$ cat src/rtl/clk_div_bank_pkg.sv
// Shared constants and types for the clock divider bank.
//   DEF_NUM_CH / DEF_CNT_W / DEF_LOCK_CYCLES : default top-level parameters
//   MIN_RATIO  : smallest divide ratio a channel will run at; smaller requests are raised to it
//   ch_state_e : per-channel run state
//     STOP     : idle, outputs low, ratio tracks the input continuously
//     RUN      : enabled and dividing
//     STOPPING : enable has dropped, finishing the current period
package clk_div_bank_pkg;

  localparam int DEF_NUM_CH      = 4;
  localparam int DEF_CNT_W       = 8;
  localparam int DEF_LOCK_CYCLES = 16;
  localparam int MIN_RATIO       = 2;

  typedef enum logic [1:0] {
    STOP     = 2'd0,
    RUN      = 2'd1,
    STOPPING = 2'd2
  } ch_state_e;

endpackage

$ cat src/rtl/clk_div_ch.sv
// One divided-clock channel.
// Ports:
//   clk     : source clock, rising edge
//   rst     : asynchronous active-high reset
//   en      : run enable
//   div     : requested divide ratio (values below MIN_RATIO are raised to it)
//   div_clk : registered divided clock, high for the first ceil(ratio/2) counts
//   stb     : high for the first count of every period
//   locked  : (only when CLK_DIV_BANK_LOCK_EN is defined) one full period has
//             completed at the ratio currently in use
// The ratio is captured only when a period starts, so a mid-period change of
// div never shortens or stretches the period in flight. Dropping en lets the
// current period finish; raising it again before the period ends cancels the stop.
module clk_div_ch
  import clk_div_bank_pkg::*;
#(
  parameter int CNT_W = DEF_CNT_W
) (
  input  logic             clk,
  input  logic             rst,
  input  logic             en,
  input  logic [CNT_W-1:0] div,
  output logic             div_clk,
  output logic             stb
`ifdef CLK_DIV_BANK_LOCK_EN
  ,
  output logic             locked
`endif
);

  localparam logic [CNT_W-1:0] MIN_DS = CNT_W'(MIN_RATIO);

  // All channel state in one struct so it can be probed as a unit.
  typedef struct packed {
    ch_state_e        state;
    logic [CNT_W-1:0] cnt;
    logic [CNT_W-1:0] ds;
  } ch_regs_t;

  ch_regs_t         cur;
  ch_regs_t         nxt;
  logic             nxt_clk;
  logic             nxt_stb;
  logic [CNT_W-1:0] div_c;
  logic [CNT_W-1:0] high_len;
  logic             boundary;

  assign div_c    = (div < MIN_DS) ? MIN_DS : div;
  // ceil(ds/2) without the overflow that ds+1 would hit at the top of the range
  assign high_len = (cur.ds >> 1) + {{(CNT_W-1){1'b0}}, cur.ds[0]};
  assign boundary = (cur.cnt == cur.ds - 1'b1);

  always_comb begin
    nxt     = cur;
    nxt_clk = 1'b0;
    nxt_stb = 1'b0;
    case (cur.state)
      STOP: begin
        nxt.cnt = '0;
        nxt.ds  = div_c;
        if (en) begin
          nxt.state = RUN;
          nxt_clk   = 1'b1;
          nxt_stb   = 1'b1;
        end
      end
      default: begin
        if (boundary) begin
          nxt.cnt = '0;
          nxt.ds  = div_c;
          if (en) begin
            nxt.state = RUN;
            nxt_clk   = 1'b1;
            nxt_stb   = 1'b1;
          end else begin
            nxt.state = STOP;
          end
        end else begin
          nxt.cnt   = cur.cnt + 1'b1;
          nxt.state = en ? RUN : STOPPING;
          nxt_clk   = (nxt.cnt < high_len);
        end
      end
    endcase
  end

  always_ff @(posedge clk or posedge rst) begin
    if (rst) begin
      cur.state <= STOP;
      cur.cnt   <= '0;
      cur.ds    <= MIN_DS;
      div_clk   <= 1'b0;
      stb       <= 1'b0;
    end else begin
      cur     <= nxt;
      div_clk <= nxt_clk;
      stb     <= nxt_stb;
    end
  end

`ifdef CLK_DIV_BANK_LOCK_EN
  // Lock sets when a period ends and the next one reuses the same ratio;
  // starting, stopping or switching ratio all clear it.
  logic nxt_locked;

  always_comb begin
    nxt_locked = locked;
    if (cur.state == STOP) begin
      nxt_locked = 1'b0;
    end else if (boundary) begin
      nxt_locked = en && (div_c == cur.ds);
    end
  end

  always_ff @(posedge clk or posedge rst) begin
    if (rst) begin
      locked <= 1'b0;
    end else begin
      locked <= nxt_locked;
    end
  end
`endif

endmodule

$ cat src/rtl/clk_div_bank.sv
// Bank of NUM_CH independent clock dividers on one source clock.
// Ports:
//   sysClk_i   : source clock, all logic on its rising edge
//   RESET_i    : asynchronous active-high reset
//   chEn_i     : per-channel run enable
//   div_i      : per-channel divide ratio, channel n at [n*CNT_W +: CNT_W]
//   clk_o      : per-channel registered divided clock
//   stb_o      : per-channel one-cycle period-start strobe
//   chLocked_o : per-channel stable indication
//   locked_o   : bank-wide lock
// Build option CLK_DIV_BANK_LOCK_EN: when defined, lock tracks a post-reset
// settle counter and per-channel period stability; when undefined, both lock
// outputs simply go high on the first clock edge after reset.
module clk_div_bank
  import clk_div_bank_pkg::*;
#(
  parameter int NUM_CH      = DEF_NUM_CH,
  parameter int CNT_W       = DEF_CNT_W,
  parameter int LOCK_CYCLES = DEF_LOCK_CYCLES
) (
  input  logic                    sysClk_i,
  input  logic                    RESET_i,
  input  logic [NUM_CH-1:0]       chEn_i,
  input  logic [NUM_CH*CNT_W-1:0] div_i,
  output logic [NUM_CH-1:0]       clk_o,
  output logic [NUM_CH-1:0]       stb_o,
  output logic [NUM_CH-1:0]       chLocked_o,
  output logic                    locked_o
);

  for (genvar n = 0; n < NUM_CH; n++) begin : g_ch
    clk_div_ch #(
      .CNT_W(CNT_W)
    ) u_ch (
      .clk    (sysClk_i),
      .rst    (RESET_i),
      .en     (chEn_i[n]),
      .div    (div_i[n*CNT_W +: CNT_W]),
      .div_clk(clk_o[n]),
      .stb    (stb_o[n])
`ifdef CLK_DIV_BANK_LOCK_EN
      ,
      .locked (chLocked_o[n])
`endif
    );
  end

`ifdef CLK_DIV_BANK_LOCK_EN
  localparam int LW = (LOCK_CYCLES < 1) ? 1 : $clog2(LOCK_CYCLES + 1);

  logic [LW-1:0] lock_cnt;
  logic          lock_done;

  assign lock_done = (lock_cnt == LW'(LOCK_CYCLES));

  always_ff @(posedge sysClk_i or posedge RESET_i) begin
    if (RESET_i) begin
      lock_cnt <= '0;
    end else if (!lock_done) begin
      lock_cnt <= lock_cnt + 1'b1;
    end
  end

  // Disabled channels are ignored; with nothing enabled the bank is not locked.
  assign locked_o = lock_done && (|chEn_i) && (&(chLocked_o | ~chEn_i));
`else
  logic up;

  always_ff @(posedge sysClk_i or posedge RESET_i) begin
    if (RESET_i) begin
      up <= 1'b0;
    end else begin
      up <= 1'b1;
    end
  end

  assign chLocked_o = {NUM_CH{up}};
  assign locked_o   = up;
`endif

endmodule

$ cat config.mk
export PLATFORM = ihp-sg13g2
export DESIGN_NAME = clk_div_bank
export DESIGN_NICKNAME = d
export VERILOG_FILES = /design/src/rtl/clk_div_bank_pkg.sv /design/src/rtl/clk_div_ch.sv /design/src/rtl/clk_div_bank.sv
export SDC_FILE = /design/constraint.sdc
export NUM_CORES = 1
export LEC_CHECK = 0
export BUFFER_PORTS_ARGS = -buffer_cell sg13g2_buf_2
export CORE_ASPECT_RATIO = 0.75
export CORE_UTILIZATION = 50
export DETAILED_ROUTE_END_ITERATION = 8
export MAX_ROUTING_LAYER = Metal4
export PLACE_DENSITY = 0.74
export REMOVE_ABC_BUFFERS = 1
export SLEW_MARGIN = 5
export SYNTH_ARGS = -nofsm -noshare
export SYNTH_HDL_FRONTEND = slang
export SYNTH_SLANG_ARGS = --single-unit
$ cat constraint.sdc
create_clock -name sysClk_i -period 2.1 [get_ports sysClk_i]
set_clock_uncertainty 0.2 [all_clocks]
set_input_delay 0.42 -clock sysClk_i [delete_from_list [all_inputs] [get_ports sysClk_i]]
set_output_delay 0.42 -clock sysClk_i [all_outputs]
set_load 0.02 [all_outputs]
# == Word level (Yosys, flattened, before mapping) ==
# Cells that the tools add are included.
# word_totals
ff_bits,81
input_bits,38
out_inout_bits,13
# classes
addsub,12
n_lt_le_gt_ge,8
n_eq_ne,8
n_mux,48
reduce_logical,8
# ops
operator,count
two-way mux 18 bit,4
two-way mux 8 bit,8
two-way mux 10 bit,4
adder 7 x 1 -> 8 bit,4
adder 8 x 1 -> 8 bit (second input constant),4
== test 8 bit,4
< comparator 8 x 2 -> 1 bit (second input constant),4
< comparator 8 bit,4
subtractor 8 x 1 -> 8 bit (second input constant),4
two-way mux 1 bit,24
two-way mux 2 bit,8
logical NOT 2 bit,4
inequality test 2 bit (second input constant),4
nonzero test 2 bit,4

# == Logic depth before layout (Yosys ltp) ==
# depth
word_depth,4
mapped_depth,10

# == Cells and area by module ==
# Synthesis repeated with hierarchy kept, for this count alone.
# hier_totals
cells_unflattened,779
area_unflattened_um2,11268.8
# modules_own_cells
module,n_inst,cells_each,area_each_um2,seq_area_each_um2
clk_div_ch,4,193,2794.1,979.8
clk_div_bank,1,7,92.5,49.0

# == Worst setup path after synthesis ==
# Ideal clock, no wire load.
# synth_timing
path_kind,register to register
from,register g_ch[3].u_ch.cur[1] in the netlist's numbering
to,register g_ch[3].u_ch.cur[6] in the netlist's numbering
setup_time_ns,0.122
arrival_time_ns,1.234
setup_slack_ns,0.544
stages_incl_launch_ff,10
n_path_buf,3
synth_period_minus_slack_ns,1.556
cell_sequence,dfrbpq_1 > buf_4 > nand2b_1 > nor3_1 > mux2_1 > nor2_1 > a21o_1 > buf_1 > buf_2 > mux2_1
# synth_via
elab_chain_len,3
# synth_rtl
item,line,rtl
from (decl),clk_div_ch.sv:40,ch_regs_t cur;
from (signal assigned),clk_div_ch.sv:95,cur <= nxt;
subtractor 8 x 1 -> 8 bit,clk_div_ch.sv:51,assign boundary = (cur.cnt == cur.ds - 1'b1);
== test 8 bit,clk_div_ch.sv:51,
nonzero test 2 bit (no source line),n/a,
# Every way passes these cells.
# A chain may end at the register's enable or synchronous reset.

# == Worst setup path after layout ==
# layout_timing
from,register g_ch[1].u_ch.cur[0] in the netlist's numbering
to,register g_ch[1].u_ch.cur[3] in the netlist's numbering
# layout_via
elab_chain_len,3
# layout_rtl
item,line
from (decl),clk_div_ch.sv:40
from (signal assigned),clk_div_ch.sv:95
subtractor 8 x 1 -> 8 bit,clk_div_ch.sv:51
== test 8 bit,clk_div_ch.sv:51
nonzero test 2 bit (no source line),n/a
# Every way passes these cells.

==> run metrics <==
switching power approximately 1500 uW; f_max 0.517 GHz; Worst EP arrival 1910 ps; ys flop type dfrbpq_1; Pint 4290 uW; post-DR vias/cell 6.56; clk slew on worst S/H paths ~30 ps; GR Overflow Total 0; synthesized cell area 0.0107 mm2; Metal3 Routed Length 7930 um; Power Total 5800 uW; Total Wirelength 18,500 um; row count 33; GR Util All Layers 0.107; vias in the first global route 5,159; Least-Margin Pin Slew ~360 ps; Comb power frac 0.239; H-tree depth 4; CTS tree done; Flop pwr share 0.469; deepest clock path buffer count 2; Port Buffers 50; Hold WC Path Type input port to register; clock share of power 0.292; CTS root buf buf_8; simple-gate share of the synthesized area 0.254; first-pass GRT wire length 30,800 um; Final Hold Viols 0; register area share after synthesis 0.371; Tapcell Cnt 0; fin crit share 0.921; Die Ht 162 um; # setup viols final 0; DRT iter0 DRCs roughly 450; WL Metal4 slightly below 700 um; Routed wire per std cell ~24 um; global placer's final weighted congestion 0.615; XOR/XNOR share of the synthesized area 0.0759; Final #Nets 808; hpwl dp 14,300 um; fraction of layout cells with a size suffix above 1 0.106; I/O pins 51; total CTS buffers 17; crit path capture type register; initial core utilization 0.510; RSZ-0062 raised after global routing false; Post-CTS Setup Inserts 0; sw frac 0.260; wl on Metal2 9880 um; post-synthesis compound-gate area fraction 0.144; CP required 2080 ps; clock latency on the worst-skew pair slightly below 300 ps; critical path class register to register; crit start category register; mux cell area share after synthesis 0.0476; via count just over 5,000; fin. max-slew vios 0; P_leak 0.667 uW; #FFs+latches synth 81; die area between 0.03 and 0.04 mm2; Cells after Synth 737; Slew headroom 0.856; Synth Warn # 1; Worst VDD drop 0.0152 V; largest family of logic cells by synthesized area simple AND/OR/NAND/NOR gates; violated checks max-fanout violations; drt first pass iters 5; area grow syn2layout 6.64%; Place WS 193 ps; initial antenna violation count 0; # DRC 0; core area 0.0210 mm2; width of the die 204 um; crit path max fanout 7; max-fanout violation count 1; max-cap viol count 0; Min Hold Slack 32.7 ps; Avg Inst Size Synth 14.5 um2; Power Density 508 mW/mm2; clock sink count 81; run status finished with violations; ANT cells 0; Antenna Nets Post-Route 0; Cell variety after synth 38; largest net degree at the start of global routing 17; final setup margin 167 ps; minimum clock period 1930 ps
sequential cells by signal, indices dropped and copies added, names as in the netlist:
register	count
g_ch.u_ch.cur	72
locked_o	1
g_ch.u_ch.stb	4
g_ch.u_ch.div_clk	4
metrics by stage:
stage | instances | cell area (um2) | utilization | TNS [ps]
after detailed placement | 750 | 10600 | 0.503 | 0
after global routing | 783 | 11400 | 0.543 | 0
after floorplan | 653 | 9770 | - | -10730
after global placement | 750 | 10600 | 0.503 | 0
after CTS | 782 | 11400 | 0.543 | 0
final | 783 | 11400 | 0.543 | 0
what timing repair did:
action,in CTS,in global routing
endpoints found under the hold margin,0,1
setup endpoints to repair,0,0
resized for setup,0,0
hold buffers,0,1
worst paths after layout:
check	start	endpoint	slack, ps	cells after the start
min in group asynchronous	RESET_i	g_ch[2].u_ch.cur[15]	290	2
setup / recovery	g_ch[1].u_ch.cur[0]	g_ch[1].u_ch.cur[3]	170	8
setup reg to reg	g_ch[1].u_ch.cur[0]	g_ch[1].u_ch.cur[3]	170	8
hold reg to reg	g_ch[2].u_ch.cur[8]	g_ch[2].u_ch.cur[8]	80	1
max in group asynchronous	RESET_i	g_ch[0].u_ch.cur[3]	930	4
hold / removal	chEn_i[2]	g_ch[2].u_ch.cur[16]	30	1
logic make-up (layout without fill, tap and decap cells):
kind of cell    after synthesis  count (layout)
flops                        81              81
simple gates                301             301
xor+xnor                     56              56
mux                          28              28
other cells                   1               1
compound gates              148             148
buf+inv                     122             168
power groups by stage:
stage	sequential [uW]	combinational (uW)	clock, uW
final	2720	1390	1690
after global routing	2760	1540	1790
after CTS	2720	1370	1720
after detailed placement	2740	1360	0
after global placement	2720	1320	0
after floorplan	2730	986	0
critical path, cell delays in order (launching register included):
cell,delay (ps)
dfrbpq_1,230
nand2b_2,160
nor3_2,160
xnor2_1,150
nand3_1,110
a21o_1,130
a22oi_1,240
buf_1,240
mux2_1,200
cell usage in the layout (no fill, tap or decap), types with 24 or more instances in the layout:
| cell | count |
|---|---|
| a21oi_1 | 37 |
| buf_1 | 43 |
| buf_2 | 54 |
| dfrbpq_1 | 81 |
| inv_1 | 52 |
| mux2_1 | 27 |
| nand2_1 | 46 |
| nand2b_1 | 25 |
| nand3_1 | 24 |
| nor2_1 | 65 |
| nor2b_1 | 26 |
| nor3_1 | 28 |
| o21ai_1 | 55 |
| xnor2_1 | 39 |
Yosys cell counts, types with 24 or more instances:
master | instances | share of area
nand2_1 | 46 | 0.031
nor3_1 | 28 | 0.024
nand2b_1 | 25 | 0.021
nor2_1 | 65 | 0.044
mux2_1 | 27 | 0.046
o21ai_1 | 55 | 0.047
nor2b_1 | 26 | 0.022
xnor2_1 | 39 | 0.053
dfrbpq_1 | 81 | 0.37
a21oi_1 | 37 | 0.031
inv_1 | 37 | 0.019
nand3_1 | 24 | 0.020
buf_1 | 40 | 0.027
layout make-up:
cell class | count | area, um2
tie cells | 1 | 7.26
fillers | 1166 | 9590
clock inverters | 15 | 81.6
clock buffers | 17 | 749
inverters | 38 | 209
repair buffers | 98 | 818
flip-flops and latches | 81 | 3970
multi-input cells | 533 | 5590
metal layers:
layer | vias to the layer above | track usage | share of wire
Metal2 | 2350 | 0.203 | 0.53
Metal5 | - | - | 0
Metal4 | 0 | 0.000959 | 0.037
Metal3 | 152 | 0.115 | 0.43
Metal1 | 2633 | - | -
(Power assumes the default switching activity.)
